[src/rtl/instr_stats_pkg.sv]
// Shared constants and types for the instruction-mix profiler.
// Opcode values, read-out addresses and the instruction kind enum.
package instr_stats_pkg;

    localparam logic [5:0] OP_RTYPE = 6'h00;
    localparam logic [5:0] OP_J     = 6'h02;
    localparam logic [5:0] OP_JAL   = 6'h03;
    localparam logic [5:0] OP_BEQ   = 6'h04;
    localparam logic [5:0] OP_BNE   = 6'h05;
    localparam logic [5:0] OP_BLEZ  = 6'h06;
    localparam logic [5:0] OP_BGTZ  = 6'h07;
    localparam logic [5:0] OP_SB    = 6'h28;
    localparam logic [5:0] OP_SH    = 6'h29;
    localparam logic [5:0] OP_SW    = 6'h2B;

    localparam logic [5:0] SEL_R   = 6'd32;
    localparam logic [5:0] SEL_I   = 6'd33;
    localparam logic [5:0] SEL_J   = 6'd34;
    localparam logic [5:0] SEL_TOT = 6'd35;

    localparam int NUM_GPR = 32;

    typedef enum logic [1:0] {KIND_R, KIND_I, KIND_J} instr_kind_t;

endpackage

[src/rtl/instr_stats_profiler_classify.sv]
// Combinational MIPS instruction classifier: R/I/J kind and the GPR it writes.
module instr_classify
    import instr_stats_pkg::*;
(
    input  logic [31:0]  instr,
    output instr_kind_t  kind,
    output logic         has_dest,
    output logic [4:0]   dest
);

    logic [5:0] opcode;
    logic       unused_bits;

    assign opcode      = instr[31:26];
    assign unused_bits = ^{instr[25:21], instr[10:0]};

    always_comb begin
        kind     = KIND_I;
        has_dest = 1'b1;
        dest     = instr[20:16];
        case (opcode)
            OP_RTYPE: begin
                kind = KIND_R;
                dest = instr[15:11];
            end
            OP_J: begin
                kind     = KIND_J;
                has_dest = 1'b0;
                dest     = 5'd0;
            end
            OP_JAL: begin
                kind = KIND_J;
                dest = 5'd31;
            end
            // branches and stores read rt but never write it
            OP_BEQ, OP_BNE, OP_BLEZ, OP_BGTZ, OP_SB, OP_SH, OP_SW: begin
                has_dest = 1'b0;
                dest     = 5'd0;
            end
            default: ;
        endcase
    end

endmodule

[src/rtl/instr_stats_profiler.sv]
// Non-intrusive instruction-mix profiler: capture stage, count stage and a
// registered read-out port over the per-GPR, per-kind and total counters.
module instr_stats_profiler
    import instr_stats_pkg::*;
#(
    parameter int CNT_W    = 8,
    parameter bit SATURATE = 1'b1,
    parameter bit COUNT_R0 = 1'b0
) (
    input  logic             clk,
    input  logic             rst,
    input  logic             instr_valid,
    input  logic [31:0]      instr,
    input  logic             clear,
    input  logic             freeze,
    input  logic [5:0]       rd_sel,
    output logic [CNT_W-1:0] rd_data,
    output logic             ovf
);

    localparam logic [CNT_W-1:0] CNT_MAX = '1;

    logic             s1_valid_q, s1_valid_d;
    logic [31:0]      s1_instr_q;
    logic [CNT_W-1:0] reg_cnt_q [NUM_GPR];
    logic [CNT_W-1:0] reg_cnt_d [NUM_GPR];
    logic [CNT_W-1:0] r_cnt_q, r_cnt_d;
    logic [CNT_W-1:0] i_cnt_q, i_cnt_d;
    logic [CNT_W-1:0] j_cnt_q, j_cnt_d;
    logic [CNT_W-1:0] tot_q, tot_d;
    logic             ovf_q, ovf_d;
    logic [CNT_W-1:0] rd_data_q, rd_data_d;

    instr_kind_t      s2_kind;
    logic             s2_has_dest;
    logic [4:0]       s2_dest;
    logic             count_dest;

    function automatic logic [CNT_W-1:0] bump(input logic [CNT_W-1:0] v);
        if (v == CNT_MAX)
            return SATURATE ? CNT_MAX : '0;
        return v + CNT_W'(1);
    endfunction

    instr_classify u_classify (
        .instr    (s1_instr_q),
        .kind     (s2_kind),
        .has_dest (s2_has_dest),
        .dest     (s2_dest)
    );

    assign count_dest = s2_has_dest && ((s2_dest != 5'd0) || COUNT_R0);
    assign s1_valid_d = instr_valid & ~freeze & ~clear;

    always_comb begin
        reg_cnt_d = reg_cnt_q;
        r_cnt_d   = r_cnt_q;
        i_cnt_d   = i_cnt_q;
        j_cnt_d   = j_cnt_q;
        tot_d     = tot_q;
        ovf_d     = ovf_q;
        if (clear) begin
            for (int g = 0; g < NUM_GPR; g++)
                reg_cnt_d[g] = '0;
            r_cnt_d = '0;
            i_cnt_d = '0;
            j_cnt_d = '0;
            tot_d   = '0;
            ovf_d   = 1'b0;
        end else if (s1_valid_q) begin
            tot_d = bump(tot_q);
            ovf_d = ovf_d | (tot_q == CNT_MAX);
            case (s2_kind)
                KIND_R: begin
                    r_cnt_d = bump(r_cnt_q);
                    ovf_d   = ovf_d | (r_cnt_q == CNT_MAX);
                end
                KIND_I: begin
                    i_cnt_d = bump(i_cnt_q);
                    ovf_d   = ovf_d | (i_cnt_q == CNT_MAX);
                end
                default: begin
                    j_cnt_d = bump(j_cnt_q);
                    ovf_d   = ovf_d | (j_cnt_q == CNT_MAX);
                end
            endcase
            if (count_dest) begin
                reg_cnt_d[s2_dest] = bump(reg_cnt_q[s2_dest]);
                ovf_d              = ovf_d | (reg_cnt_q[s2_dest] == CNT_MAX);
            end
        end
    end

    always_comb begin
        rd_data_d = '0;
        case (rd_sel)
            SEL_R:   rd_data_d = r_cnt_q;
            SEL_I:   rd_data_d = i_cnt_q;
            SEL_J:   rd_data_d = j_cnt_q;
            SEL_TOT: rd_data_d = tot_q;
            default: if (!rd_sel[5]) rd_data_d = reg_cnt_q[rd_sel[4:0]];
        endcase
    end

    always_ff @(posedge clk or posedge rst) begin
        if (rst) begin
            s1_valid_q <= 1'b0;
            s1_instr_q <= '0;
            for (int g = 0; g < NUM_GPR; g++)
                reg_cnt_q[g] <= '0;
            r_cnt_q    <= '0;
            i_cnt_q    <= '0;
            j_cnt_q    <= '0;
            tot_q      <= '0;
            ovf_q      <= 1'b0;
            rd_data_q  <= '0;
        end else begin
            s1_valid_q <= s1_valid_d;
            s1_instr_q <= instr;
            for (int g = 0; g < NUM_GPR; g++)
                reg_cnt_q[g] <= reg_cnt_d[g];
            r_cnt_q    <= r_cnt_d;
            i_cnt_q    <= i_cnt_d;
            j_cnt_q    <= j_cnt_d;
            tot_q      <= tot_d;
            ovf_q      <= ovf_d;
            rd_data_q  <= rd_data_d;
        end
    end

    assign rd_data = rd_data_q;
    assign ovf     = ovf_q;

endmodule

[config.mk]
export PLATFORM = asap7
export DESIGN_NAME = instr_stats_profiler
export DESIGN_NICKNAME = d
export VERILOG_FILES = /design/src/rtl/instr_stats_pkg.sv /design/src/rtl/instr_stats_profiler_classify.sv /design/src/rtl/instr_stats_profiler.sv
export SDC_FILE = /design/constraint.sdc
export NUM_CORES = 1
export LEC_CHECK = 0
export BUFFER_PORTS_ARGS = -buffer_cell BUFx4_ASAP7_75t_R
export CAP_MARGIN = 40
export CELL_PAD_IN_SITES_DETAIL_PLACEMENT = 0
export CELL_PAD_IN_SITES_GLOBAL_PLACEMENT = 1
export CORE_MARGIN = 1
export CORE_UTILIZATION = 50
export CORNER = BC
export DETAILED_ROUTE_END_ITERATION = 16
export PLACE_DENSITY_LB_ADDON = 0.25
export SLEW_MARGIN = 20
export SYNTH_ARGS = -nofsm -noshare
export SYNTH_HDL_FRONTEND = slang
export SYNTH_SLANG_ARGS = --single-unit
[constraint.sdc]
# times in ps, capacitances in fF
create_clock -name clk -period 950 [get_ports clk]
set_clock_uncertainty 20 [all_clocks]
set_input_delay 190 -clock clk [delete_from_list [all_inputs] [get_ports clk]]
set_output_delay 190 -clock clk [all_outputs]
set_load 2 [all_outputs]
[asap7_excerpts/config.mk]
# From asap7/config.mk (excerpt)
# The design's config.mk overrides what is set with ?=.
export DONT_USE_CELLS          = *x1p*_ASAP7* *xp*_ASAP7*
export DONT_USE_CELLS          += SDF* ICG*
export PLACE_DENSITY ?= 0.60
export MIN_ROUTING_LAYER       ?= M2
export MIN_CLK_ROUTING_LAYER   ?= M4
export MAX_ROUTING_LAYER       ?= M7
[asap7_excerpts/tech.lef]
# From asap7/lef/asap7_tech_1x_201209.lef (excerpt)
LAYER M1
  TYPE ROUTING ;
  DIRECTION VERTICAL ;
  PITCH 0.036 ;
  WIDTH 0.018 ;
END M1
LAYER M2
  TYPE ROUTING ;
  DIRECTION HORIZONTAL ;
  WIDTH 0.018 ;
  PITCH 0.045 0.036 ;
END M2
LAYER M3
  TYPE ROUTING ;
  DIRECTION VERTICAL ;
  PITCH 0.036 ;
  WIDTH 0.018 ;
END M3
LAYER M4
  TYPE ROUTING ;
  DIRECTION HORIZONTAL ;
  PITCH 0.048 ;
  WIDTH 0.024 ;
END M4
LAYER M5
  TYPE ROUTING ;
  DIRECTION VERTICAL ;
  PITCH 0.048 ;
  WIDTH 0.024 ;
END M5
LAYER M6
  TYPE ROUTING ;
  DIRECTION HORIZONTAL ;
  PITCH 0.064 ;
  WIDTH 0.032 ;
END M6
LAYER M7
  TYPE ROUTING ;
  DIRECTION VERTICAL ;
  PITCH 0.064 ;
  WIDTH 0.032 ;
  TYPE ROUTING ;
  DIRECTION VERTICAL ;
END M7
# From asap7/lef/asap7sc7p5t_28_R_1x_220121a.lef (excerpt)
SITE asap7sc7p5t
  CLASS CORE ;
  SIZE 0.054 BY 0.270 ;
END asap7sc7p5t
[asap7_excerpts/setRC.tcl]
# From asap7/setRC.tcl (excerpt)
# Resistance in kohm and capacitance in fF, per um of wire. Final timing uses extracted values instead.
set_layer_rc -layer M2 -resistance 4.62311E-02 -capacitance 1.84542E-01
set_layer_rc -layer M3 -resistance 3.63251E-02 -capacitance 1.53955E-01
set_layer_rc -layer M4 -resistance 2.03083E-02 -capacitance 1.89434E-01
set_layer_rc -layer M5 -resistance 1.93005E-02 -capacitance 1.71593E-01
set_layer_rc -layer M6 -resistance 1.18619E-02 -capacitance 1.76146E-01
set_layer_rc -layer M7 -resistance 1.25311E-02 -capacitance 1.47030E-01
set_wire_rc -signal -resistance 3.23151E-02 -capacitance 1.73323E-01
set_wire_rc -clock -resistance 5.13971E-02 -capacitance 1.44549E-01
[asap7_excerpts/cells.lib]
/* An excerpt, not the whole library; the values are those that the flow read. Cells: for some kinds
   of gate, the type with the most total area after synthesis (run 1). It also covers part of the
   worst setup path after synthesis (run 1). Some of that path's arcs have their delay table, with
   only the index points near the path's slews and loads. Of an arc's conditions, only those that
   set its delay on the path are kept. Units and nominal conditions, the same in each file, are
   given once. Everything else is left out. */
/* asap7/lib/NLDM/asap7sc7p5t_AO_RVT_FF_nldm_211120.lib.gz */
library (asap7sc7p5t_AO_RVT_FF_nldm_211120) {
  delay_model : table_lookup;
  capacitive_load_unit (1,ff);
  leakage_power_unit : "1pW";
  time_unit : "1ps";
  voltage_unit : "1V";
  nom_temperature : 0;
  nom_voltage : 0.77;
  operating_conditions (PVT_0P77V_0C) {
    process : 1;
    temperature : 0;
    voltage : 0.77;
  }
  lu_table_template (delay_template_7x7_x1) {
    variable_1 : input_net_transition;
    variable_2 : total_output_net_capacitance;
  }
  cell (AO21x1_ASAP7_75t_R) {
    area : 0.08748;
    leakage_power () {
      value : 82.0151;
    }
    pin (Y) {
      direction : output;
      function : "(A1 * A2) + (B)";
      max_capacitance : 46.08;
      timing () {
        related_pin : "B";
        timing_sense : positive_unate;
        timing_type : combinational;
        when : "(!A1 * A2)";
        cell_fall (delay_template_7x7_x1) {
          index_1 ("5, 10, 20");
          index_2 ("0.72, 1.44, 2.88");
          values ( \
            "14.9859, 17.1689, 20.9613", \
            "16.1007, 18.2854, 22.0666", \
            "18.1893, 20.3957, 24.1997" \
          );
        }
      }
    }
    pin (A1) {
      direction : input;
      capacitance : 0.620008;
    }
    pin (A2) {
      direction : input;
      capacitance : 0.634173;
    }
    pin (B) {
      direction : input;
      capacitance : 0.634463;
    }
  }
}
/* asap7/lib/NLDM/asap7sc7p5t_INVBUF_RVT_FF_nldm_220122.lib.gz */
library (asap7sc7p5t_INVBUF_RVT_FF_nldm_211120) {
  lu_table_template (delay_template_7x7_x1) {
    variable_1 : input_net_transition;
    variable_2 : total_output_net_capacitance;
  }
  cell (BUFx2_ASAP7_75t_R) {
    area : 0.0729;
    pin (Y) {
      direction : output;
      function : "A";
      max_capacitance : 92.16;
      timing () {
        related_pin : "A";
        timing_sense : positive_unate;
        timing_type : combinational;
        cell_fall (delay_template_7x7_x1) {
          index_1 ("5, 10, 20, 40, 80");
          index_2 ("2.88, 5.76, 11.52, 23.04");
          values ( \
            "15.6055, 19.421, 26.363, 39.8217", \
            "17.2451, 21.0313, 27.9712, 41.4448", \
            "20.3794, 24.1683, 31.066, 44.5322", \
            "25.2633, 29.1814, 36.1697, 49.6531", \
            "32.0679, 36.0939, 43.2757, 56.7233" \
          );
        }
      }
    }
    pin (A) {
      direction : input;
      capacitance : 0.577042;
    }
  }
}
/* asap7/lib/NLDM/asap7sc7p5t_OA_RVT_FF_nldm_211120.lib.gz */
library (asap7sc7p5t_OA_RVT_FF_nldm_211120) {
  lu_table_template (delay_template_7x7_x1) {
    variable_1 : input_net_transition;
    variable_2 : total_output_net_capacitance;
  }
  cell (OA211x2_ASAP7_75t_R) {
    area : 0.11664;
    pin (Y) {
      direction : output;
      function : "(A1 * B * C) + (A2 * B * C)";
      max_capacitance : 92.16;
      timing () {
        related_pin : "A2";
        timing_sense : positive_unate;
        timing_type : combinational;
        cell_fall (delay_template_7x7_x1) {
          index_1 ("5, 10");
          index_2 ("1.44, 2.88");
          values ( \
            "22.2619, 25.0591", \
            "23.5575, 26.3436" \
          );
        }
      }
      timing () {
        related_pin : "B";
        timing_sense : positive_unate;
        timing_type : combinational;
        when : "(A1 * A2 * C)";
        cell_fall (delay_template_7x7_x1) {
          index_1 ("5, 10");
          index_2 ("1.44, 2.88");
          values ( \
            "25.5709, 28.4498", \
            "27.1545, 30.0301" \
          );
        }
      }
    }
    pin (A1) {
      direction : input;
      capacitance : 0.541166;
    }
    pin (A2) {
      direction : input;
      capacitance : 0.570419;
    }
    pin (B) {
      direction : input;
      capacitance : 0.437017;
    }
    pin (C) {
      direction : input;
      capacitance : 0.447261;
    }
  }
  cell (OAI21x1_ASAP7_75t_R) {
    area : 0.11664;
    pin (Y) {
      direction : output;
      function : "(!A1 * !A2) + (!B)";
      max_capacitance : 46.08;
      timing () {
        related_pin : "A1";
        timing_sense : negative_unate;
        timing_type : combinational;
        cell_rise (delay_template_7x7_x1) {
          index_1 ("10, 20, 40");
          index_2 ("0.72, 1.44");
          values ( \
            "9.12952, 11.0154", \
            "11.6419, 13.9745", \
            "15.0582, 18.0923" \
          );
        }
      }
    }
    pin (A1) {
      direction : input;
      capacitance : 1.23921;
    }
    pin (A2) {
      direction : input;
      capacitance : 1.07892;
    }
    pin (B) {
      direction : input;
      capacitance : 1.37889;
    }
  }
  cell (OAI22x1_ASAP7_75t_R) {
    area : 0.1458;
    leakage_power () {
      value : 120.078;
    }
    pin (Y) {
      direction : output;
      function : "(!A1 * !A2) + (!B1 * !B2)";
      max_capacitance : 46.08;
    }
    pin (A1) {
      direction : input;
      capacitance : 1.19764;
    }
    pin (A2) {
      direction : input;
      capacitance : 1.33519;
    }
    pin (B1) {
      direction : input;
      capacitance : 1.10439;
    }
    pin (B2) {
      direction : input;
      capacitance : 1.24926;
    }
  }
}
/* asap7/lib/NLDM/asap7sc7p5t_SIMPLE_RVT_FF_nldm_211120.lib.gz */
library (asap7sc7p5t_SIMPLE_RVT_FF_nldm_250407) {
  lu_table_template (delay_template_7x7) {
    variable_1 : input_net_transition;
    variable_2 : total_output_net_capacitance;
  }
  cell (AND2x2_ASAP7_75t_R) {
    area : 0.08748;
    pin (Y) {
      direction : output;
      function : "(A * B)";
      max_capacitance : 92.16;
      timing () {
        related_pin : "B";
        timing_sense : positive_unate;
        timing_type : combinational;
        cell_fall (delay_template_7x7) {
          index_1 ("20, 40");
          index_2 ("1.44, 2.88");
          values ( \
            "18.7696, 20.9977", \
            "23.5796, 25.9486" \
          );
        }
      }
    }
    pin (A) {
      direction : input;
      capacitance : 0.565527;
    }
    pin (B) {
      direction : input;
      capacitance : 0.577011;
    }
  }
  cell (OR3x1_ASAP7_75t_R) {
    area : 0.08748;
    cell_leakage_power : 72.8067;
    leakage_power () {
      value : 72.8067;
    }
    pin (Y) {
      direction : output;
      function : "(A) + (B) + (C)";
      max_capacitance : 46.08;
      timing () {
        related_pin : "C";
        timing_sense : positive_unate;
        timing_type : combinational;
        cell_fall (delay_template_7x7) {
          index_1 ("5, 10");
          index_2 ("0.72, 1.44, 2.88");
          values ( \
            "19.7481, 22.3152, 26.5745", \
            "20.6325, 23.1986, 27.4568" \
          );
        }
      }
    }
    pin (A) {
      direction : input;
      capacitance : 0.653695;
    }
    pin (B) {
      direction : input;
      capacitance : 0.613187;
    }
    pin (C) {
      direction : input;
      capacitance : 0.646268;
    }
  }
}
/* asap7/lib/NLDM/asap7sc7p5t_SEQ_RVT_FF_nldm_220123.lib */
library (asap7sc7p5t_SEQ_RVT_FF_nldm_220123) {
  cell (DFFASRHQNx1_ASAP7_75t_R) {
    area : 0.37908;
    leakage_power () {
      value : 190.671;
    }
    pin (QN) {
      direction : output;
      function : "IQN";
      max_capacitance : 46.08;
    }
    pin (CLK) {
      direction : input;
      capacitance : 0.503152;
    }
    pin (D) {
      direction : input;
      capacitance : 0.623429;
    }
    pin (RESETN) {
      direction : input;
      capacitance : 0.802909;
    }
    pin (SETN) {
      direction : input;
      capacitance : 1.16446;
    }
    ff (IQN,IQNN) {
      clear : "!SETN";
      clocked_on : "CLK";
      next_state : "!D";
      preset : "!RESETN";
    }
  }
}
### Word level (Yosys, flattened, before mapping)

Cells that the tools add are included.

| storage, ports and cells | value |
|---|---|
| logic and storage cells | 161 |
| input bits | 43 |
| output and inout bits | 9 |
| flip-flop bits (word level) | 330 |

| operators by class | value |
|---|---|
| reductions and logical operators | 16 |
| $lt $le $gt $ge | 3 |
| multiplexer cells | 66 |
| equality and inequality tests | 20 |
| $add $sub $neg | 5 |
| bitwise logic cells | 11 |

Operator list:

| cell | number |
|---|---|
| 256-bit 2-to-1 mux | 3 |
| 256-bit bitwise mux | 1 |
| 8-bit 2-to-1 mux | 30 |
| 8-bit binary-select mux with 5-bit select | 2 |
| 6-bit == test, second input constant | 7 |
| 8-bit by 1-bit adder with 8-bit output, second input constant | 5 |
| 8-bit demux with 5-bit select | 1 |
| 8-bit == test, second input constant | 5 |
| 8-bit one-hot mux with 4 select lines | 1 |
| 1-bit 2-to-1 mux | 25 |
| 6-bit by 3-bit == test with 1-bit output, second input constant | 4 |
| 5-bit one-hot mux with 3 select lines | 1 |
| 6-bit by 2-bit == test with 1-bit output, second input constant | 2 |
| 6-bit greater-or-equal comparator, second input constant | 2 |
| 5-bit inverter with 6-bit output | 2 |
| 2-bit AND reduction | 4 |
| 2-bit nonzero test | 4 |
| 8-bit OR reduction | 1 |
| 6-bit logical NOT | 1 |
| 6-bit by 1-bit < comparator with 1-bit output, second input constant | 1 |
| 1-bit bitwise OR | 5 |
| 5-bit nonzero test | 1 |
| 2-bit one-hot mux with 2 select lines | 1 |
| 2-bit OR reduction | 2 |
| 7 further kinds | 10 |

### Logic depth before layout (Yosys ltp)

Gate-level depths: netlist (run 1).

| depth | value |
|---|---|
| word-level depth | 20 |
| mapped depth | 16 |
| depth with buffers taken out | 11 |

### Cells and area by module

From an unflattened synthesis (run 1), not the netlist that was laid out.

| unflattened totals | value |
|---|---|
| cells, all modules | 2026 |
| area total of the unflattened synthesis | 291.702 um^2 |

By module, submodules not included:

| module | instances | area an instance (um^2) | cells an instance | sequential area each (um^2) |
|---|---|---|---|---|
| instr_stats_profiler | 1 | 289.063 | 2004 | 125.096 |
| instr_classify | 1 | 2.639 | 22 | 0.000 |

### Worst setup path before layout (run 1)

OpenSTA, ideal clock, no wires.

| timing | value |
|---|---|
| path type | input to register |
| from | input port rd_sel[0] |
| to | register rd_data_q[6] (netlist: rd_data[6]) |
| setup time | 15.0 ps |
| required time | 915.0 ps |
| arrival | 397.2 ps |
| stages | 10 |
| slack | 517.8 ps |
| buffers on the path | 4 |
| path through | BUFx2 -> BUFx2 -> BUFx2 -> BUFx2 -> AND2x2 -> AO21x1 -> OA211x2 -> OR3x1 -> OA211x2 -> OAI21x1 |

| on the way | value |
|---|---|
| word-level cells in the longest chain between the ends | 6 |
| elaborated cells between the ends (all ways) | 10 |
| classes of those cells | eq/ne (4); mux (5); bitwise (1) |

RTL lines:

| what | RTL line | source |
|---|---|---|
| from (decl) | instr_stats_profiler.sv:16 | `input logic [5:0] rd_sel,` |
| 5-bit inverter with 6-bit output (implied by the code) | instr_stats_profiler.sv:101 | `default: if (!rd_sel[5]) rd_data_d = reg_cnt_q[rd_sel[4:0]];` |
| 8-bit binary-select mux with 5-bit select | instr_stats_profiler.sv:101 |  |
| 8-bit 2-to-1 mux (implied by the code) (2 in a row) | instr_stats_profiler.sv:101 |  |
| 8-bit 2-to-1 mux | instr_stats_profiler.sv:101 |  |
| 8-bit one-hot mux with 4 select lines * | instr_stats_profiler.sv:96 | `case (rd_sel)` |
| net rd_data_d[6] | instr_stats_profiler.sv:32 | `logic [CNT_W-1:0] rd_data_q, rd_data_d;` |
| to (signal assigned) | instr_stats_profiler.sv:127 | `rd_data_q <= rd_data_d;` |
| to (decl) | instr_stats_profiler.sv:32 |  |

The timed path passes the listed nets; every way through them passes the cells marked *. The select of a mux whose other input is x is not followed.
A chain may end at the register's enable or synchronous reset.

### Final worst setup path (run 1)

| timing | value |
|---|---|
| from | register s1_instr_q[27] |
| to | register reg_cnt_q[22] (netlist name) |

| on the way | value |
|---|---|
| word-level cells in the longest chain between the ends | 20 |
| elaborated cells between the ends (all ways) | 40 |
| classes of those cells | add/sub (1); order compare (2); eq/ne (10); mux (19); bitwise (1); reduce/logical (7) |

RTL lines:

| what | RTL line | source |
|---|---|---|
| from (decl) | instr_stats_profiler.sv:24 | `logic [31:0] s1_instr_q;` |
| from (signal assigned) | instr_stats_profiler.sv:119 | `s1_instr_q <= instr;` |
| 6-bit by 2-bit == test with 1-bit output, or another cell as far along | instr_stats_profiler_classify.sv:21 | `case (opcode)` |
| 8-bit OR reduction (no line) | - |  |
| 5-bit one-hot mux with 3 select lines | instr_stats_profiler_classify.sv:21 |  |
| 5-bit inverter with 6-bit output (implied by the code) | instr_stats_profiler.sv:88 | `reg_cnt_d[s2_dest] = bump(reg_cnt_q[s2_dest]);` |
| 8-bit binary-select mux with 5-bit select | instr_stats_profiler.sv:88 |  |
| 8-bit 2-to-1 mux (implied by the code) (2 in a row) | instr_stats_profiler.sv:88 |  |
| 8-bit == test | instr_stats_profiler.sv:40 | `if (v == CNT_MAX)` |
| 1-bit 2-to-1 mux | instr_stats_profiler.sv:40 |  |
| [3 not listed] | - |  |
| 8-bit 2-to-1 mux | instr_stats_profiler.sv:42 | `return v + CNT_W'(1);` |
| 8-bit 2-to-1 mux | instr_stats_profiler.sv:87 | `if (count_dest) begin` |
| 8-bit 2-to-1 mux | instr_stats_profiler.sv:70 | `end else if (s1_valid_q) begin` |
| 8-bit 2-to-1 mux | instr_stats_profiler.sv:62 | `if (clear) begin` |
| 256-bit bitwise mux | instr_stats_profiler.sv:88 |  |
| 256-bit 2-to-1 mux | instr_stats_profiler.sv:87 |  |
| 256-bit 2-to-1 mux | instr_stats_profiler.sv:70 |  |
| 256-bit 2-to-1 mux | instr_stats_profiler.sv:62 |  |
| to (signal, indexed assignment) | instr_stats_profiler.sv:121 | `reg_cnt_q[g] <= reg_cnt_d[g];` |
| to (decl) | instr_stats_profiler.sv:25 | `logic [CNT_W-1:0] reg_cnt_q [NUM_GPR];` |

Several ways; a longest one is shown, not always the timed one. The select of a mux whose other input is x is not followed.

### The excerpt's cells in the synthesized netlist (run 1)

Cells by type:

| cell type | number | total area (um^2) |
|---|---|---|
| DFFASRHQNx1 | 314 | 119.031 |
| OAI22x1 | 204 | 29.743 |
| OA211x2 | 114 | 13.297 |
| OR3x1 | 141 | 12.335 |
| AO21x1 | 138 | 12.072 |
| BUFx2 | 153 | 11.154 |
| OAI21x1 | 89 | 10.381 |
| AND2x2 | 76 | 6.648 |
| other types (30) | 909 | 87.218 |
| all cells | 2138 | 301.879 |

### Worst setup path after synthesis (run 1), arc by arc

OpenSTA, ideal clock, no wires.

| launch | value |
|---|---|
| path type | input to register |
| input arrival | 190.0 ps |

Arc by arc:

| cell type | timing arc | transitions | input slew (ps) | fanout | output load (fF) | cell delay (ps) |
|---|---|---|---|---|---|---|
| BUFx2 | A -> Y | fall -> fall | 0.0 | 6 | 4.07 | 15.6 |
| BUFx2 | A -> Y | fall -> fall | 13.2 | 10 | 7.78 | 24.5 |
| BUFx2 | A -> Y | fall -> fall | 22.2 | 10 | 8.26 | 27.7 |
| BUFx2 | A -> Y | fall -> fall | 23.5 | 10 | 9.80 | 29.9 |
| AND2x2 | B -> Y | fall -> fall | 27.2 | 1 | 0.63 | 19.2 |
| AO21x1 | B -> Y | fall -> fall | 6.0 | 1 | 0.57 | 14.7 |
| OA211x2 | A2 -> Y | fall -> fall | 6.9 | 1 | 0.65 | 21.2 |
| OR3x1 | C -> Y | fall -> fall | 9.2 | 1 | 0.43 | 19.5 |
| OA211x2 | B -> Y | fall -> fall | 7.2 | 1 | 1.22 | 25.8 |
| OAI21x1 | A1 -> Y | fall -> rise | 10.8 | 1 | 0.62 | 9.1 |

| end of the path | value |
|---|---|
| arrival | 397.2 ps |
| required time | 915.0 ps |
| slack | 517.8 ps |

==> metrics.yaml, run 1 <==
io_buffers: 35
gp_congestion: 0.621
synth_area_leader_cell: "DFFASRHQNx1"
synthTopCellsByArea: "DFFASRHQNx1, OAI22x1, OA211x2"
postCtsSetupRepairBufs: 0
dpl_cell_area_um2: 311
finalMaxSlewViolations: 0
holdBufCountCts: 0
place_ws_ps: 339
final_util_pct: 53.6
min_path_type: "flip-flop to flip-flop"
clk_pin_slew_ps: 16
async_reset_ff_share_pct: 100
regToRegStartpoint: "s1_instr_q[27]"
startpoint: "s1_instr_q[27]"
end_kind: "flip-flop"
diodes: 0
ios: 52
finalCritPeriodShare_pct: 72.1
outcome: "complete, no violations"
cts-resized-gates: 0
ys.warnings.count: 1
core_um2: 596
cts_tree: "done"
min_from: "reg_cnt_q[248]"
power.share.combinational_pct: 28.4
die-area_um2: 706
fin_crit_ps: 685
hpwl_um: 5850
route.detailed.drc: 0
gr-usage-all-layers_pct: 15.3
irDropWorstVdd_uv: 1320
syn_inst: 2138
vias: 24640
ys_ff_latch: 314
worst_pin_slew_ps: 249
nets: 2363
clock.fmax_ghz: 1.46
tns_ps: 0
postRouteAntennaNets: 0
cts_made_buffers: 19
drt_iter0_markers: 794
synth_flop_cell: "DFFASRHQNx1"
final-hold-violation-count: 0
slew_headroom_pct: 22.1
worst_setup_path_start_kind: "flip-flop"
final_cell_area_um2: 319
wl_um: 9190
placementRows: 90
synth_cell_types: 38
area_growth_pct: 5.75
grt_pass1_wl_um: 13200
viasPerCell: 9.81
cts.path.max_buffers: 3
cellLeakagePower_uw: 0.153
seq_area_frac_synth_pct: 39.4
chipWidth_um: 26.6
worst_slack_ps: 265
pwr-share-clk_pct: 41.3
crit_arrival_ps: 719
p_per_area_nw_per_um2: 2940
crit_fanout: 72
grt_pass1_vias: 20573
final_cell_mix: "DFFASRHQNx1, TIEHIx1, INVx1"
htree_levels: 1
setup-violations-final: 0
grt_max_degree: 106
sequentialPowerShare_pct: 30.3
syn_area_per_cell_um2: 0.141
worstSetupPathType: "flip-flop to flip-flop"
power.internal_uw: 567
start_util_pct: 50.7
overflow: 0
rsz0062_at_grt: "false"
dieHeight_um: 26.6
drive_above_1_share_pct: 16.4
first_pass_iters: 4
root_buffer: "BUFx8"
netlist.area_leader.share_pct: 39.4
cts.sinks: 314
synth.cell_area_um2: 302
p_sw_share_pct: 39.6
insertion_delay_ps: 75
maxCapViolCount: 0
power.switching_uw: 372
wl_per_cell_um: 3.66
cp.required_ps: 985
per-layer routing:
layer / vias to the layer above / global-route usage, % / part of all wire, % / wire length, µm
M7: - / 0 / 0 / 0
M6: 0 / 0 / 0.033 / 3
M5: 4 / 2.65 / 2.9 / 266
M4: 242 / 4.85 / 15 / 1420
M3: 2407 / 31.5 / 49 / 4520
M2: 14042 / 35.5 / 32 / 2980
M1: 7945 / - / - / -
per-stage QoR:
| stage | total power, µW | std cells | hold slack [ps] |
|---|---|---|---|
| finish | 939 | 2513 | 17.2 |
| detailed placement | 548 | 2477 | 17.0 |
| CTS | 928 | 2511 | 17.3 |
| global route | 957 | 2513 | 19.0 |
| floorplan | 517 | 2451 | 15.8 |
| global placement | 543 | 2464 | 17.2 |
power by group through the flow:
stage	registers (µW)	logic, µW	clock network [µW]
after detailed placement	292	256	0
after global placement	292	251	0
after CTS	285	256	387
final	284	267	388
after floorplan	291	226	0
after global routing	284	271	402
final cells by class:
| type | count | area, µm² |
|---|---|---|
| clock buffers | 29 | 6.79 |
| multi-input cells | 1382 | 154 |
| fillers | 3153 | 276 |
| repair buffers | 72 | 9.90 |
| inverters | 217 | 9.55 |
| clock inverters | 5 | 0.700 |
| flip-flops and latches | 314 | 119 |
| well taps | 180 | 5.25 |
| tie cells | 314 | 13.7 |
synthesized netlist by cell type, types with 3 or more instances:
cell type      n
DFFASRHQNx1  314
INVx1        216
OAI22x1      204
BUFx2        153
OR3x1        141
AO21x1       138
NAND2x1      121
OA211x2      114
AND3x1       110
AO32x1        99
OAI21x1       89
AND2x2        76
AOI22x1       76
BUFx3         37
AO22x1        33
OA22x2        30
NOR2x1        27
AO221x1       23
OR4x1         19
BUFx4f        18
OA21x2        15
AOI21x1       14
BUFx6f        13
OR2x2         13
AO222x2       12
AND4x1         6
NAND2x2        6
NAND3x1        5
AOI211x1       3
BUFx12f        3
flip-flops by register name, indices dropped and copies added, names as in the netlist:
register,flops
ovf,1
i_cnt_q,8
tot_q,8
r_cnt_q,8
rd_data,8
s1_instr_q,16
s1_valid_q,1
reg_cnt_q,256
j_cnt_q,8
cells by family (layout without fill, tap and decap cells):
family                    after synthesis  in the layout  share of synthesized area [%]
and+or+nand+nor                       528            528                           15.7
xor gates and xnor gates                1              1                         0.0531
AOI/OAI and AO/OA                     853            853                           35.3
other                                   1            314                         0.0145
DFF                                   314            314                           39.4
buffers and inverters                 441            323                           9.50
path summary, 6_finish.rpt:
check                            endpoint  slack (ps)  cells past startpoint
setup reg to reg            reg_cnt_q[22]         265                     14
setup / recovery            reg_cnt_q[22]         265                     14
hold reg to reg            reg_cnt_q[248]          17                      1
min in group asynchronous  s1_instr_q[18]         113                      2
max in group asynchronous  reg_cnt_q[156]         635                      5
hold / removal             reg_cnt_q[248]          17                      1
critical path, cell delays in order (launching register included):
cell and delay (ps):
DFFASRHQNx1 55, INVx2 14, OR3x1 19, AOI221x1 16
BUFx6f 26, BUFx6f 64, OR3x1 38, AO32x1 30
AO22x1 22, OR4x1 61, AND2x2 33, AND4x1 15
AO21x1 45, BUFx3 54, OAI22x1 23
(Power assumes the default switching activity.)
==> run 2: changes to the inputs <==
Settings changed: ABC_AREA set to 1, CORE_UTILIZATION 50 to 46.
Clock period 950 ps to 600 ps, I/O delays scaled along.
==> run 2 against run 1 <==
Against the previous run:
- cell count is 24% higher
- non-clock buffer count rose by 28
- sequential cell count unchanged
- synthesized area up 11%
- sequential share of layout area decreased by 4.2 points
- combinational power down 8.6%
- routed wire length grew 6.1%
- clock power rose by 73%
- first-iteration DRC count fell by 31%
- synthesized cell count is 22% higher
- worst setup slack worse by 220 ps
- largest cell class unchanged
- largest power group unchanged
==> metrics.yaml, run 2 <==
irDropWorstVdd_uv: 3120  # +140%
grt_max_degree: 82  # -23%
largest_register_ffs: 256  # unchanged
cp_cell_sequence: "NAND2x1 > NOR2x2 > NAND3x1 > NOR2x2 > NOR2x2 > NAND2x2 > BUFx6f > NAND2x1 > AOI21x1 > OAI21x1 > NAND2x1 > NOR2x1 > NAND2x1 > NAND2x1 > NOR2x1 > NAND2x1 > NAND2x1 > NAND2x1 > BUFx6f > OAI21x1"
final_cell_area_um2: 360  # +13%
postRouteAntennaNets: 0  # unchanged
cts.path.max_buffers: 3  # unchanged
rsz0062_at_grt: "false"
netlist.area_leader.share_pct: 35.6  # -3.9 points
finalCritPeriodShare_pct: 92.8  # +21 points
cts_made_buffers: 20  # +1
dpl_cell_area_um2: 351  # +13%
clock.fmax_ghz: 1.80  # +23%
setup-violations-final: 0  # unchanged
synth_common_cells: "INVx1, OAI21x1, NAND2x1"
grt_pass1_vias: 22288  # +8.3%
cellLeakagePower_uw: 0.174  # +14%
ys_ff_latch: 314  # unchanged
ys.warnings.count: 1  # unchanged
io_buffers: 35  # unchanged
first_pass_iters: 4  # unchanged
p_per_area_nw_per_um2: 3780  # +29%
seq_area_frac_synth_pct: 35.6  # -3.9 points
cts-resized-gates: 0  # unchanged
clk_pin_slew_ps: 13  # -2 ps
cp.depth: 20  # +6
regMostFlops: "reg_cnt_q"
start_util_pct: 46.5  # -4.2 points
final_cell_mix: "INVx1, OAI21x1, NAND2x1"
route.detailed.drc: 0  # unchanged
root_buffer: "BUFx8"
synthMostInstantiatedCell: "INVx1"
min_path_type: "flip-flop to flip-flop"
final_common_cell: "INVx1"
drive_above_1_share_pct: 9.91  # -6.5 points
crit_arrival_ps: 597  # -122 ps
worst_pin_slew_ps: 174  # -75.6 ps
critPathMostFrequentCell: "NAND2x1"
final-hold-violation-count: 0  # unchanged
reg_top3: "reg_cnt_q (256), s1_instr_q (16)"
final_cells: 3123  # +24%
syn_area_per_cell_um2: 0.128  # -9.0%
regToRegSetupSlack_ps: 43  # -222 ps
crit_buf_inv: 2  # -2
finalMaxSlewViolations: 0  # unchanged
diodes: 0  # unchanged
viasPerCell: 8.18  # -17%
holdBufCountCts: 0  # unchanged
insertion_delay_ps: 74  # about the same
outcome: "complete, no violations"
ios: 52  # unchanged
wl_um: 9750  # +6.1%
nets: 2904  # +23%
synth_flop_cell: "DFFASRHQNx1"
tns_ps: 0  # unchanged
vias: 25533  # +3.6%
grt_pass1_wl_um: 14000  # +6.5%
cts_tree: "done"
postCtsSetupRepairBufs: 0  # unchanged
slowest_stage: "DFFASRHQNx1"
hold_depth: 1  # unchanged
wl_per_cell_um: 3.12  # -15%
core_um2: 720  # +21%
slew_headroom_pct: 45.8  # +24 points
synth_area_leader_cell: "DFFASRHQNx1"
placedCellCount: 3086  # +25%
gr-usage-all-layers_pct: 13.8  # -1.5 points
dieHeight_um: 29.0  # +9.0%
synthTopCellsByArea: "DFFASRHQNx1, OAI21x1, NAND2x1"
async_reset_ff_share_pct: 100  # unchanged
hpwl_um: 6760  # +16%
drt_iter0_markers: 549  # -31%
overflow: 0  # unchanged
chipWidth_um: 29.0  # +9.0%
die-area_um2: 840  # +19%
area_growth_pct: 7.54
cpLargestDelayFamily: "simple AND/OR/NAND/NOR gates"
placementRows: 99  # +10%
maxCapViolCount: 0  # unchanged
synth_cell_types: 36  # -5.3%
cts.sinks: 314  # unchanged
gp_congestion: 0.643  # +3.6%
worst_setup_path_start_kind: "flip-flop"
cp.required_ps: 640  # -345 ps
end_kind: "flip-flop"
syn_inst: 2605  # +22%
crit_fanout: 36  # -50%
htree_levels: 1  # unchanged
synth.cell_area_um2: 335  # +11%
fin_crit_ps: 557  # -128 ps
worstSetupPathType: "flip-flop to flip-flop"
cpPeakStageDelay_ps: 56  # -8 ps
rr_worst_depth: 20  # +6
## run 2: changes by cell type in the layout (fill, tap and decap cells not counted), moves of 96 or more
cell,before,now
NOR2x1,27,314
OAI21x1,89,358
NAND2x1,121,322
INVx1,214,394
OR3x1,141,15
AOI21x1,14,139
OA211x2,114,15
OAI22x1,204,108
## run 2: cells by family after synthesis
kind of cell	share of synthesized area (%)
AOI/OAI and AO/OA	32.1
and+or+nand+nor	22.4
buffers and inverters	9.75
DFF	35.6
xor gates and xnor gates	0.192
other	0.0131
## run 2: layout make-up
class                   instances  area, µm²
clock buffers                  27       7.52
clock inverters                 9      0.758
fillers                      3811        360
tie cells                     314       13.7
repair buffers                100       10.8
inverters                     400       17.7
multi-input cells            1711        183
well taps                     248       7.23
flip-flops and latches        314        119
## run 2: where the power goes
group	internal (µW)	total [µW]	switching, µW
sequential	440	444	3.83
clock	362	673	311
combinational	44.5	244	199
## run 2: metrics by stage
stage | setup slack (ps) | total power [µW] | hold WS, ps | utilization [%]
after global placement | 86.2 | 694 | 19.1 | 48.8
final | 42.9 | 1360 | 19.5 | 50.0
after global routing | 42.7 | 1390 | 20.8 | 50.0
after CTS | 74.3 | 1360 | 19.4 | 49.9
after floorplan | 164 | 650 | 17.9 | -
after detailed placement | 83.2 | 694 | 19.0 | 48.8
## run 2: worst paths after layout
kind | start | end
max | s1_instr_q[31] | reg_cnt_q[237]
min | r_cnt_q[5] | r_cnt_q[5]
max reg2reg | s1_instr_q[31] | reg_cnt_q[237]
min reg2reg | r_cnt_q[5] | r_cnt_q[5]
max in group asynchronous | rst | j_cnt_q[5]
min in group asynchronous | rst | reg_cnt_q[94]
## run 2: per-layer routing
metal	GRT usage [%]	vias up	wire length, µm
M7	0	-	0
M6	0	0	10
M5	2.23	12	261
M4	3.99	198	1250
M3	27.9	1976	4750
M2	33.4	14547	3480
M1	-	8800	-
==> run 3: changes to the inputs <==
Settings changed: ABC_AREA 1 to unset, CORE_UTILIZATION 46 to 47.
Clock period 600 ps to 450 ps, I/O delays scaled along.
==> run 3 against run 2 <==
Against the previous run:
- the flow now finishes with violations (setup timing)
- design area shrank 7.7%
- register-to-register slack worse by 49 ps
- worst setup slack lost 49 ps
- first-iteration DRC count up 53%
- sequential power increased by 35%
- sequential share of layout area up 2.8 points
- cell count fell by 14%
- largest cell class unchanged
- largest power group unchanged
==> metrics.yaml, run 3 (synthesis gave the netlist of run 1 again) <==
regMostFlops: "reg_cnt_q"
final-hold-violation-count: 0  # unchanged
clock.fmax_ghz: 2.19  # +22%
multi_input_area_um2: 154  # -16%
dpl_cell_area_um2: 321  # -8.6%
grt_max_degree: 102  # +24%
grt_pass1_wl_um: 13100  # -6.4%
final_cell_area_um2: 332  # -7.7%
clk_pin_slew_ps: 20  # +6 ps
busiest_layer: "M2"
grt_pass1_vias: 20609  # -7.5%
power.internal_uw: 1260  # +49%
cts_made_buffers: 19  # -5.0%
start_util_pct: 47.6  # +1.1 points
die-area_um2: 748  # -11%
n_fill_cell: 3254  # -15%
largest_register_ffs: 256  # unchanged
io_buffers: 35  # unchanged
maxCapViolCount: 0  # unchanged
diodes: 0  # unchanged
cellLeakagePower_uw: 0.166  # -4.8%
end_kind: "flip-flop"
rr_worst_depth: 14  # -30%
finalMaxSlewViolations: 0  # unchanged
pwr-share-clk_pct: 41.7  # -7.7 points
ios: 52  # unchanged
cts_tree: "done"
finalPower_uw: 2060  # +51%
final_cell_mix: "DFFASRHQNx1, TIEHIx1, INVx1"
min_path_type: "input pin to flip-flop"
cp.required_ps: 489  # -151 ps
first_pass_iters: 4  # unchanged
grt_use_m2_pct: 33.9  # +0.54 points
gp_congestion: 0.641  # -0.39%
p_sw_share_pct: 38.7  # +0.96 points
drive_above_1_share_pct: 20.5  # +11 points
finalCritPeriodShare_pct: 101  # +8.6 points
vias: 24614  # -3.6%
p_per_area_nw_per_um2: 6210  # +64%
overflow: 0  # unchanged
wl_um: 9160  # -6.0%
regToRegStartpoint: "s1_instr_q[27]"
route.detailed.drc: 0  # unchanged
cts.sinks: 314  # unchanged
seq_area_um2: 119  # unchanged
gr-usage-all-layers_pct: 14.5  # +0.69 points
chipWidth_um: 27.3  # -5.6%
outcome: "complete, but fails checks"
tns_ps: -132  # -132 ps
reg_top3: "reg_cnt_q (256), s1_instr_q (16)"
regToRegSetupSlack_ps: -7  # -49 ps
rsz0062_at_grt: "true"
crit_fanout: 26  # -28%
nets: 2476  # -15%
insertion_delay_ps: 74  # about the same
worst_pin_slew_ps: 127  # -46.8 ps
postRouteAntennaNets: 0  # unchanged
fin_crit_ps: 457  # -101 ps
wl_per_cell_um: 3.42  # +9.6%
dieHeight_um: 27.3  # -5.6%
htree_levels: 1  # unchanged
setup-violations-final: 47  # +47
crit_arrival_ps: 495  # -102 ps
min_from: "instr[15]"
violations: "setup timing"
globalRoutem3Util_pct: 30.0  # +2.1 points
irDropWorstVdd_uv: 2870  # -8.2%
worstSetupPathType: "flip-flop to flip-flop"
cts.path.max_buffers: 3  # unchanged
viasPerCell: 9.19  # +12%
final_util_pct: 52.3  # +2.4 points
area_growth_pct: 10.0
power.switching_uw: 798  # +55%
rr_endpoint: "reg_cnt_q[208]"
whs_endpoint: "s1_instr_q[15]"
worst_setup_path_start_kind: "flip-flop"
core_um2: 635  # -12%
hpwl_um: 6390  # -5.6%
slew_headroom_pct: 60.4  # +15 points
drt_iter0_markers: 842  # +53%
root_buffer: "BUFx8"
power.share.combinational_pct: 29.2  # +11 points
grt.m4_usage_pct: 4.39  # +0.41 points
sequentialPowerShare_pct: 29.0  # -3.6 points
hold_depth: 2  # +1
worst_slack_ps: -6.53  # -49.4 ps
placementRows: 93  # -6.1%
==> run 3: how the worst max path moves through the flow <==
stage | startpoint | end | slack (ps) | cells after the start
2_1_floorplan | rst | i_cnt_q[0] | 44 | 1
3_3_place_gp | s1_instr_q[31] | reg_cnt_q[224] | 14 | 14
3_5_place_dp | s1_instr_q[30] | reg_cnt_q[224] | 13 | 14
4_1_cts | s1_instr_q[30] | reg_cnt_q[136] | 5 | 14
5_1_grt | s1_instr_q[27] | reg_cnt_q[238] | -2 | 15
6_report | s1_instr_q[27] | reg_cnt_q[208] | -7 | 14
==> run 3: per-stage QoR <==
| step | hold WS [ps] | setup WS, ps | instances |
|---|---|---|---|
| floorplan | 15.8 | 43.7 | 2451 |
| global placement | 17.3 | 13.9 | 2615 |
| detailed placement | 17.4 | 12.8 | 2615 |
| CTS | 1.56 | 5.44 | 2663 |
| global route | 7.74 | -2.19 | 2679 |
| finish | 9.42 | -6.53 | 2679 |
==> run 3: cell type report <==
cell class | instances | share of cell area (%)
multi-input combinational | 1382 | 46.5
sequential | 314 | 35.8
timing repair buffer | 185 | 6.22
tie | 314 | 4.14
inverter | 217 | 2.89
clock buffer | 27 | 2.16
tap | 233 | 2.05
clock inverter | 7 | 0.193
==> run 3: per-layer routing <==
layer  wire, µm  vias up  share of wire, %
M7           11        -              0.12
M6            5        4             0.055
M5          215        6               2.3
M4         1310      191                14
M3         4560     2181                50
M2         3060    14061                33
M1            -     8171                 -
==> run 3: worst max-delay path, stage by stage, from the launching register on <==
cell	delay, ps
DFFASRHQNx1	53
BUFx3	19
INVx2	6
OR3x1	27
AO221x2	36
BUFx6f	21
AO21x1	29
AO32x1	21
AO22x1	23
OR4x1	37
AND3x2	25
NAND2x2	20
OA21x2	34
BUFx6f	24
OAI22x1	11
==> run 3: what timing repair did <==
| action | 4_1_cts | 5_1_grt |
|---|---|---|
| hold endpoints to repair | 14 | 2 |
| hold buffers | 14 | 2 |
| endpoints found under the setup margin | 0 | 244 |
| gates resized for setup | 0 | 12 |
| setup buffers | 0 | 13 |
==> run 3: power by group through the flow <==
stage | Combinational [µW] | Clock [µW] | Sequential, µW
6_report | 602 | 861 | 599
2_1_floorplan | 476 | 0 | 614
4_1_cts | 582 | 864 | 600
5_1_grt | 617 | 892 | 599
3_3_place_gp | 576 | 0 | 615
3_5_place_dp | 578 | 0 | 615
